### src/rtl/ctrl_sched.sv
// ctrl_sched: round-robin arbiter that shares one datapath command port.
// Ports: req_valid_i/req_cmd_i/req_ready_o (requesters), rsp_valid_o/
// rsp_err_o (one-hot response), cmd_valid_o/cmd_o/cmd_ready_i plus
// done_i/err_i (datapath), busy_o, grant_id_o (current/last grant).
// Optional macro CTRL_SCHED_TIMEOUT_EN adds a WAIT-state watchdog.
`timescale 1ns/1ps
module ctrl_sched #(
   parameter int N_REQ          = 4,
   parameter int CMD_W          = 8,
   parameter int TIMEOUT_CYCLES = 1024,
   localparam int ID_W = (N_REQ > 1) ? $clog2(N_REQ) : 1
) (
   input  logic                   clk,
   input  logic                   rst,
   input  logic [N_REQ-1:0]       req_valid_i,
   input  logic [N_REQ*CMD_W-1:0] req_cmd_i,
   output logic [N_REQ-1:0]       req_ready_o,
   output logic [N_REQ-1:0]       rsp_valid_o,
   output logic                   rsp_err_o,
   output logic                   cmd_valid_o,
   output logic [CMD_W-1:0]       cmd_o,
   input  logic                   cmd_ready_i,
   input  logic                   done_i,
   input  logic                   err_i,
   output logic                   busy_o,
   output logic [ID_W-1:0]        grant_id_o
);

   typedef enum logic [1:0] {
      S_IDLE,
      S_ISSUE,
      S_WAIT,
      S_RESP
   } state_t;

   state_t           state_q;
   state_t           state_d;
   logic [ID_W-1:0]  rr_q;
   logic [ID_W-1:0]  id_q;
   logic [CMD_W-1:0] cmd_q;
   logic             err_q;

   logic             gnt_found;
   logic [ID_W-1:0]  gnt_idx;
   logic [ID_W-1:0]  rr_nxt;
   logic             tmo_hit;
   logic             op_end;

   // Search from rr_q upward with wrap; first valid requester wins.
   always_comb begin
      int k;
      k         = 0;
      gnt_found = 1'b0;
      gnt_idx   = '0;
      for (int i = 0; i < N_REQ; i++) begin
         k = int'(rr_q) + i;
         if (k >= N_REQ)
            k = k - N_REQ;
         if (!gnt_found && req_valid_i[k]) begin
            gnt_found = 1'b1;
            gnt_idx   = ID_W'(k);
         end
      end
   end

   // Wrap explicitly so non-power-of-two N_REQ stays in range.
   assign rr_nxt = (gnt_idx == ID_W'(N_REQ - 1)) ?
                   '0 : gnt_idx + 1'b1;

`ifdef CTRL_SCHED_TIMEOUT_EN
   localparam int TMO_W = $clog2(TIMEOUT_CYCLES + 1);

   logic [TMO_W-1:0] tmo_q;

   // Cleared throughout ISSUE, so it is zero on WAIT entry.
   always_ff @(posedge clk or posedge rst) begin
      if (rst)
         tmo_q <= '0;
      else if (state_q == S_ISSUE)
         tmo_q <= '0;
      else if (state_q == S_WAIT)
         tmo_q <= tmo_q + 1'b1;
   end

   // Fires in the last of TIMEOUT_CYCLES WAIT cycles.
   assign tmo_hit = (state_q == S_WAIT) &&
                    (tmo_q == TMO_W'(TIMEOUT_CYCLES - 1));
`else
   localparam int unused_tmo = TIMEOUT_CYCLES;

   assign tmo_hit = 1'b0;
`endif

   assign op_end = done_i | err_i | tmo_hit;

   // State register
   always_ff @(posedge clk or posedge rst) begin
      if (rst)
         state_q <= S_IDLE;
      else
         state_q <= state_d;
   end

   // Next-state logic
   always_comb begin
      state_d = state_q;
      unique case (state_q)
         S_IDLE:  if (gnt_found)   state_d = S_ISSUE;
         S_ISSUE: if (cmd_ready_i) state_d = S_WAIT;
         S_WAIT:  if (op_end)      state_d = S_RESP;
         S_RESP:                   state_d = S_IDLE;
         default:                  state_d = S_IDLE;
      endcase
   end

   // Captured grant context and the rotating pointer.
   always_ff @(posedge clk or posedge rst) begin
      if (rst) begin
         rr_q  <= '0;
         id_q  <= '0;
         cmd_q <= '0;
         err_q <= 1'b0;
      end else begin
         if (state_q == S_IDLE && gnt_found) begin
            rr_q  <= rr_nxt;
            id_q  <= gnt_idx;
            cmd_q <= req_cmd_i[gnt_idx*CMD_W +: CMD_W];
         end
         if (state_q == S_WAIT) begin
            if (done_i || err_i)
               err_q <= err_i;
            else if (tmo_hit)
               err_q <= 1'b1;
         end
      end
   end

   // Output logic; accept is masked during reset so nothing leaks out.
   always_comb begin
      req_ready_o = '0;
      rsp_valid_o = '0;
      rsp_err_o   = 1'b0;
      cmd_valid_o = 1'b0;
      busy_o      = (state_q != S_IDLE);
      unique case (state_q)
         S_IDLE: begin
            if (gnt_found && !rst)
               req_ready_o[gnt_idx] = 1'b1;
         end
         S_ISSUE: cmd_valid_o = 1'b1;
         S_WAIT:  ;
         S_RESP: begin
            rsp_valid_o[id_q] = 1'b1;
            rsp_err_o         = err_q;
         end
         default: ;
      endcase
   end

   assign cmd_o      = cmd_q;
   assign grant_id_o = id_q;

endmodule

### config.mk
export PLATFORM = ihp-sg13g2
export DESIGN_NAME = ctrl_sched
export DESIGN_NICKNAME = d
export VERILOG_FILES = /design/src/rtl/ctrl_sched.sv
export SDC_FILE = /design/constraint.sdc
export NUM_CORES = 1
export LEC_CHECK = 0
export BUFFER_PORTS_ARGS = -buffer_cell sg13g2_buf_2
export CORE_MARGIN = 30
export CORE_UTILIZATION = 42
export DETAILED_ROUTE_END_ITERATION = 8
export GPL_TIMING_DRIVEN = 0
export PLACE_DENSITY = 0.75
export SKIP_CTS_REPAIR_TIMING = 1
export SYNTH_ARGS = -nofsm -noshare
export SYNTH_HDL_FRONTEND = slang
export SYNTH_SLANG_ARGS = --single-unit
### constraint.sdc
create_clock -name clk -period 0.99 [get_ports clk]
set_input_delay 0.0495 -clock clk [delete_from_list [all_inputs] [get_ports clk]]
set_output_delay 0.0495 -clock clk [all_outputs]
set_load 0.005 [all_outputs]
==> flow_summary.toml, run 1 <==
[global_route]
grt_pass1_wl_um = 8830
grt_max_degree = 9
overflow = 0
grt_pass1_vias = 1238
track_usage_pct = 5.25
antenna_found_initial = 0

[synth]
ys_types = 29
synth_xor_area_share_pct = 0.786
yosysWarningCount = 1
synth_comb_area_leader = "simple AND/OR/NAND/NOR gates"
synth_simple_gate_area_share_pct = 28.6
synthCells = 123
syn_avg_cell_area_um2 = 15.0
muxShareOfSynthArea_pct = 2.06
syn_area_um2 = 1850
syn_nets = 164
synth_compound_area_share_pct = 21.9
synth-seq-area-share_pct = 39.8
ys_ff_latch = 15

[cells_and_area]
fin_nets = 261
num_antenna_cells = 0
drive_gt1_share_pct = 43.0
design_area_um2 = 2870
fillCellCount = 219
area_growth_pct = 55.6

[routing]
wl_metal4_um = 299
wl_um = 6600
routed-wl-metal3_um = 3250
via_count = 1311
drtIter0Drc = 103
wl_metal2_um = 3050
avgRoutedWirePerCell_um = 29.9
viasPerCell = 5.93
firstDrtPassIters = 4
drc = 0
postRouteAntennaNets = 0

[sta]
finalCriticalPeriod_ns = 1.32
fin_skew_ns = 0.0122
maxSlewHeadroom_pct = 87.1
fanout_violations = 0
period_share_pct = 133
fmax_mhz = 760
fin_ws_ns = -0.326
rsz0062_at_grt = "true"
worst_slew_pin_slew_ns = 0.323
finalHoldViolations = 0
drv_slew = 0
setup_viol = 15

[clock_tree]
clkTransAtPathRegs_ns = 0.06
clock_latency_ns = 0.19
htree_levels = 2
cts.sink_count = 15
cts_tree = "built"
cts_buffer_depth = 2
numCtsBuffers = 5
cts_root_buffer = "buf_2"

[die]
row_count = 17
initial_core_util_pct = 43.7
core_um2 = 4230
die_h_um = 126
fp.dieW_um = 126
die_area_um2 = 16000
tap_cells = 0
io_pins = 62

[critical_path]
worstPathArrival_ns = 1.27
crit_type = "reg2out"
end_kind = "output port"
required_ns = 0.94
crit_fanout = 8
cp-start-kind = "register"

[power]
ir_worst_vdd_mv = 9.17
combPwrFrac_pct = 51.0
clockPowerShare_pct = 8.3
swShare_pct = 31.9
leakagePower_nw = 107
p_per_area_nw_per_um2 = 1190
seq_power_share_pct = 40.7
p_int_w = 0.00232
switchingPower_w = 0.00109

[placed_design]
dpl_worst_slack_ns = -0.291
hpwl_um = 5080
io_buffers = 61
gp_congestion = 0.599
postPlaceCellArea_um2 = 2480

[worst_hold_path]
min_path_type = "in2reg"

[outcome]
status = "complete, but fails checks"
violations = "negative setup slack"

[flow_run]
drv_cap = 0
[worst paths after layout]
check	slack (ns)	startpoint	endpoint	cells past startpoint
worst max-delay path	-0.33	rr_q[1]	req_ready_o[1]	8
worst min-delay path	0.06	cmd_ready_i	state_q[0]	3
worst max register to register	-0.31	rr_q[1]	rr_q[1]	9
worst min register to register	0.32	err_q	err_q	2
max in group asynchronous	0.55	rst	cmd_o[0]	3
min in group asynchronous	0.12	rst	state_q[1]	2
[cell type report]
cell class	instances	area [um2]	share of cell area (%)
buffer	6	123	4.29
clock buffer	7	59.9	2.08
clock inverter	1	5.44	0.189
timing repair buffer	91	911	31.7
inverter	5	27.2	0.947
sequential	15	740	25.8
multi-input combinational	96	1010	35.0
[placed cells by master (no fill, tap or decap)]
master | Yosys | final
nor2_2 | 2 | 4
nand2_1 | 4 | 4
buf_4 | 2 | 2
nand2_2 | 2 | 2
dfrbpq_2 | 0 | 3
xor2_1 | 1 | 1
nor2_1 | 14 | 12
nor3_1 | 4 | 2
a21oi_1 | 3 | 3
buf_2 | 1 | 71
buf_8 | 2 | 5
buf_16 | 0 | 3
buf_1 | 2 | 23
a221oi_1 | 9 | 9
nand3_1 | 1 | 1
nor2b_2 | 1 | 1
nor2b_1 | 3 | 3
a22oi_1 | 17 | 17
or2_1 | 2 | 2
and3_1 | 3 | 3
o21ai_1 | 4 | 4
a21o_1 | 2 | 2
nor3_2 | 1 | 3
mux2_1 | 1 | 1
nand2b_1 | 2 | 2
inv_1 | 5 | 6
or3_1 | 1 | 1
nor4_1 | 1 | 1
mux2_2 | 1 | 1
dfrbpq_1 | 15 | 12
and2_1 | 17 | 17
[per-stage QoR]
stage / util, % / power, W / instances / setup TNS (ns) / hold WS [ns]
6_report: 68.0 / 0.00341 / 221 / -4.01 / 0.0573
5_1_grt: 68.0 / 0.00361 / 221 / -4.85 / 0.0502
4_1_cts: 60.2 / 0.00302 / 201 / -5.05 / 0.0564
3_5_place_dp: 58.6 / 0.00274 / 193 / -3.86 / 0.255
3_3_place_gp: 57.1 / 0.00264 / 184 / -1.60 / 0.252
2_1_floorplan: - / 0.00217 / 123 / -0.434 / 0.128
[sequential cells by signal (all words and copies together) (netlist names)]
name and flops:
cmd_o 8, err_q 1, grant_id_o 2, rr_q 2, state_q 2
[cell families (layout without fill, tap and decap cells)]
logic type             after synthesis  count (layout)
AO/OA/AOI/OAI                       35              35
AND/OR/NAND/NOR                     58              58
XOR/XNOR                             1               1
flip-flops                          15              15
buffers and inverters               12             110
multiplexers                         2               2
[routing by layer]
layer   up-vias  GRT usage, %  share of wire, %
Metal4        0             0               4.5
Metal1      651             -                 -
Metal5        -             0                 0
Metal2      601          11.4                46
Metal3       59          9.67                49
[power groups by stage]
stage,sequential (W),clock (W),combinational (W)
6_report,0.00138,0.000283,0.00174
5_1_grt,0.00141,0.000314,0.00188
4_1_cts,0.00138,0.000285,0.00136
3_5_place_dp,0.00139,0,0.00135
3_3_place_gp,0.00138,0,0.00126
2_1_floorplan,0.00136,0,0.000812
[critical path, stage by stage, from the launching register on]
cell      delay, ns
dfrbpq_2       0.23
mux2_2         0.19
and2_1         0.08
or3_1          0.16
buf_8          0.09
buf_16         0.07
buf_16         0.07
nor3_2         0.09
buf_2          0.10
[synth_stat cells, drive strengths merged]
master	n	area [um2]
nor4	1	10.9
buf	7	99.8
mux2	2	38.1
nor2b	4	39.9
nand2	6	50.8
inv	5	27.2
and2	17	154
a21o	2	25.4
xor2	1	14.5
nand2b	2	18.1
a22oi	17	184
and3	3	38.1
a221oi	9	131
nor2	16	123
nor3	5	52.6
nand3	1	9.07
dfrbpq	15	735
or2	2	18.1
or3	1	12.7
a21oi	3	27.2
o21ai	4	36.3
(Power assumes the default switching activity.)
==> inputs of run 2 (changes only) <==
ABC_AREA = 1   (was unset)
CORE_MARGIN = unset   (was 30)
CORE_UTILIZATION = 45   (was 42)
PLACE_DENSITY = 0.76   (was 0.75)
==> flow_summary.toml, run 2 <==
[routing]
avgRoutedWirePerCell_um = 21.4
wl_metal4_um = 142
postRouteAntennaNets = 0
drc = 0
firstDrtPassIters = 4
wl_metal2_um = 3220
viasPerCell = 5.24
wl_um = 6260
drtIter0Drc = 78
routed-wl-metal3_um = 2900
via_count = 1536

[flow_run]
drv_cap = 0

[critical_path]
crit_fanout = 8
cp-start-kind = "register"
reg2reg_from = "rr_q[0]"
worst_path_max_delay_cell = "dfrbpq_2"
crit_type = "reg2out"
worstPathArrival_ns = 1.49
required_ns = 0.94
worstPathCellList = "buf_16, buf_16, xnor2_1, nand2_1, nand2_2, nand2_2, nand3_1, nand2_2, buf_8, buf_16, buf_16, buf_16, inv_8, nor3_2, buf_2"
cp-startpoint = "rr_q[0]"
end_kind = "output port"
slowest_delay_ns = 0.21
path_common_cell = "buf_16"

[sta]
period_share_pct = 156
fmax_mhz = 648
drv_slew = 0
finalCriticalPeriod_ns = 1.54
fanout_violations = 0
maxSlewHeadroom_pct = 90.8
setup_viol = 17
rsz0062_at_grt = "true"
finalHoldViolations = 0
worst_slew_pin_slew_ns = 0.230
fin_skew_ns = 0.00672
fin_ws_ns = -0.553

[clock_tree]
clock_latency_ns = 0.18
cts_buffer_depth = 2
numCtsBuffers = 5
cts_tree = "built"
clkTransAtPathRegs_ns = 0.03
cts_root_buffer = "buf_4"
htree_levels = 2
cts.sink_count = 15

[die]
row_count = 18
tap_cells = 0
fp.dieW_um = 107
core_um2 = 4830
die_area_um2 = 11400
die_h_um = 107
initial_core_util_pct = 47.7
io_pins = 62

[synth]
ys.flop_type = "dfrbpq_1"
synthCells = 195
synth_top_area_share_pct = 31.8
synth_most_common_cell = "nand2_1"
ys_ff_latch = 15
synth_area_leaders = "dfrbpq_1 32%, nand2_1 17%, nand3_1 8.6%, nor2_1 6.3%, nor2b_1 4.3%"
synth-seq-area-share_pct = 31.8
syn_nets = 236
synth_common_cells = "53 x nand2_1, 22 x nand3_1, 20 x nor2_1"
ys_types = 25
syn_avg_cell_area_um2 = 11.8
syn_area_um2 = 2310
yosysWarningCount = 1
yosys.area.top_type = "dfrbpq_1"

[worst_hold_path]
worstHoldStart = "err_i"
min_path_type = "in2reg"

[global_route]
overflow = 0
grt_pass1_vias = 1486
antenna_found_initial = 0
track_usage_pct = 6.59
grt_pass1_wl_um = 8300
grt_max_degree = 9

[cells_and_area]
fin_util_pct = 73.2
drive_gt1_share_pct = 46.4
largest_reg_flops = 8
final_common_cell = "buf_2"
design_area_um2 = 3540
num_antenna_cells = 0
area_growth_pct = 53.3
fin_nets = 333
mostFrequentLayoutCells = "64 x buf_2, 35 x nand2_1, 22 x nand3_1"

[placed_design]
postPlaceCellArea_um2 = 2970
hpwl_um = 4610
io_buffers = 61
gp_congestion = 0.579

[outcome]
violations = "negative setup slack"
status = "complete, but fails checks"
==> run 2: changes by cell type in the layout (fill, tap and decap cells not counted), sizes merged, moves of 5 or more <==
cell / previous run / this run
a221oi: 9 / 0
nand2: 6 / 55
nor3: 5 / 12
nor2b: 4 / 16
a22oi: 17 / 0
nand3: 1 / 22
nand2b: 2 / 7
and2: 17 / 0
nor2: 16 / 24
inv: 6 / 21
==> run 2: through the flow <==
step / cells / hold WS (ns) / TNS (ns) / setup WS [ns]
2_1_floorplan: 195 / 0.172 / -2.44 / -0.224
3_3_place_gp: 256 / 0.255 / -5.08 / -0.403
3_5_place_dp: 265 / 0.260 / -12.82 / -0.925
4_1_cts: 273 / 0.0790 / -13.75 / -1.04
5_1_grt: 293 / 0.0805 / -9.58 / -0.675
6_report: 293 / 0.0757 / -8.09 / -0.553
==> run 2: cell type report <==
class                           count  area, um2
Inverter                           20        134
Multi-Input combinational cell    153       1460
Timing Repair Buffer               90        943
Clock buffer                        7       87.1
Clock inverter                      1       5.44
Buffer                              7        169
Fill cell                         234       1300
Sequential cell                    15        737
==> run 2: cells by family after synthesis <==
logic type             after synthesis  synth area share (%)
AND/OR/NAND/NOR                    139                  51.7
buffers and inverters               27                  10.3
flip-flops                          15                  31.8
AO/OA/AOI/OAI                       12                  4.87
XOR/XNOR                             2                  1.26
==> run 2: critical path: cells and delay by family, from the launching register on <==
kind	cells	cell delay, ns
xor gates and xnor gates	1	0.13
buffers and inverters	8	0.54
DFF	1	0.21
and+or+nand+nor	6	0.43
==> run 2: worst paths after layout <==
check | depth (start not counted) | slack, ns | end
max in group asynchronous | 3 | 0.62 | cmd_o[2]
min in group asynchronous | 3 | 0.34 | rr_q[1]
min | 3 | 0.08 | err_q
min reg2reg | 2 | 0.30 | err_q
max reg2reg | 17 | -0.55 | cmd_o[2]
max | 15 | -0.55 | req_ready_o[2]
==> run 2: metal layers <==
metal	GRT usage, %	share of wire (%)	up-vias
Metal1	-	-	823
Metal2	14.2	51	682
Metal3	12.3	46	31
Metal4	0	2.3	0
Metal5	0	0	-
Power of run 2 is left out: the tool's default activity adds up to more than one toggle a clock period on the data nets, which glitch-free logic cannot reach.
==> inputs of run 3 (changes only) <==
SETUP_SLACK_MARGIN = 0.5   (was unset)
==> flow_summary.toml, run 3 (synthesis gave the netlist of run 2 again) <==
[routing]
firstDrtPassIters = 4
postRouteAntennaNets = 0
wl_um = 7000
avgRoutedWirePerCell_um = 22.9
drtIter0Drc = 61
drc = 0
routed-wl-metal3_um = 3160
via_count = 1680
wl_metal4_um = 449
viasPerCell = 5.49
wl_metal2_um = 3390

[global_route]
grt_max_degree = 9
grt_pass1_wl_um = 8990
track_usage_pct = 7.32
overflow = 0
antenna_found_initial = 0
grt_pass1_vias = 1551

[critical_path]
reg2reg_from = "rr_q[0]"
worst_r2r_endpoint = "cmd_o[6]"
crit_fanout = 8
cp-start-kind = "register"
crit_type = "reg2reg"
rrSetupSlack_ns = -0.60
ff2ff_path_depth = 17
end_kind = "register"
worstPathArrival_ns = 1.66
required_ns = 1.06

[sta]
fmax_mhz = 630
finalCriticalPeriod_ns = 1.59
fanout_violations = 0
fin_ws_ns = -0.596
setup-tns-final_ns = -8.44
rsz0062_at_grt = "true"
hold_slack_ns = 0.0699
period_share_pct = 160
maxSlewHeadroom_pct = 91.5
worst_slew_pin_slew_ns = 0.212
setup_viol = 17
drv_slew = 0
finalHoldViolations = 0
fin_skew_ns = 0.00899

[cells_and_area]
drive_gt1_share_pct = 51.0
area_growth_pct = 61.9
largest_reg_flops = 8
final_common_cell = "buf_2"
design_area_um2 = 3740
num_antenna_cells = 0
fin_nets = 346
mostFrequentLayoutCells = "66 x buf_2, 36 x nand2_1, 31 x buf_1"

[outcome]
violations = "negative setup slack"
status = "complete, but fails checks"

[clock_tree]
clkTransAtPathRegs_ns = 0.04
numCtsBuffers = 5
cts.sink_count = 15
cts_buffer_depth = 2
cts_tree = "built"
htree_levels = 2
cts_root_buffer = "buf_4"
clock_latency_ns = 0.18

[die]
initial_core_util_pct = 47.7
die_area_um2 = 11400
row_count = 18
io_pins = 62
fp.dieW_um = 107
tap_cells = 0
die_h_um = 107
core_um2 = 4830

[placed_design]
postPlaceCellArea_um2 = 3010
hpwl_um = 4780
io_buffers = 61
gp_congestion = 0.577

[flow_run]
drv_cap = 0

[worst_hold_path]
min_path_type = "in2async"
-- run 3: cell count changes in the layout (fill, tap and decap cells not counted), sizes merged --
cell / previous run / this run
buf: 104 / 117
-- run 3: how the worst max path moves through the flow --
stage / start / to / cells past startpoint
2_1_floorplan: rr_q[0] / cmd_o[4] / 13
3_3_place_gp: rr_q[0] / cmd_o[4] / 14
3_5_place_dp: rr_q[0] / cmd_o[4] / 17
4_1_cts: rr_q[0] / req_ready_o[0] / 16
5_1_grt: rr_q[0] / req_ready_o[1] / 14
6_report: rr_q[0] / cmd_o[6] / 17
-- run 3: worst max-delay path: stages (launching register included) --
cell	delay, ns
dfrbpq_2	0.21
buf_16	0.08
buf_16	0.07
xnor2_1	0.13
nand2_1	0.09
nand2_2	0.06
nor2_1	0.07
nor2_1	0.04
inv_1	0.04
nand2_2	0.06
buf_8	0.09
buf_16	0.07
buf_1	0.08
buf_1	0.09
nand3_1	0.05
nand2_1	0.09
nor3_2	0.12
nor2b_2	0.04
-- run 3: routing by layer --
layer / track usage [%] / vias up / share of wire [%]
Metal1: - / 850 / -
Metal2: 16.5 / 762 / 48
Metal3: 13.1 / 68 / 45
Metal4: 0 / 0 / 6.4
Metal5: 0 / - / 0
-- run 3: final cells by class --
| cell class | count | area, um2 |
|---|---|---|
| multi-input cells | 153 | 1520 |
| fillers | 212 | 1100 |
| repair buffers | 103 | 1070 |
| flip-flops and latches | 15 | 746 |
| plain buffers | 7 | 169 |
| inverters | 20 | 147 |
| clock buffers | 7 | 87.1 |
| clock inverters | 1 | 5.44 |
-- run 3: per-stage QoR --
stage	util, %	instances	worst slack [ns]
2_1_floorplan	-	195	-0.224
3_3_place_gp	61.0	256	-0.379
3_5_place_dp	62.3	265	-0.916
4_1_cts	64.3	273	-1.06
5_1_grt	77.3	306	-0.728
6_report	77.3	306	-0.596
Power of run 3 is left out for the same reason.
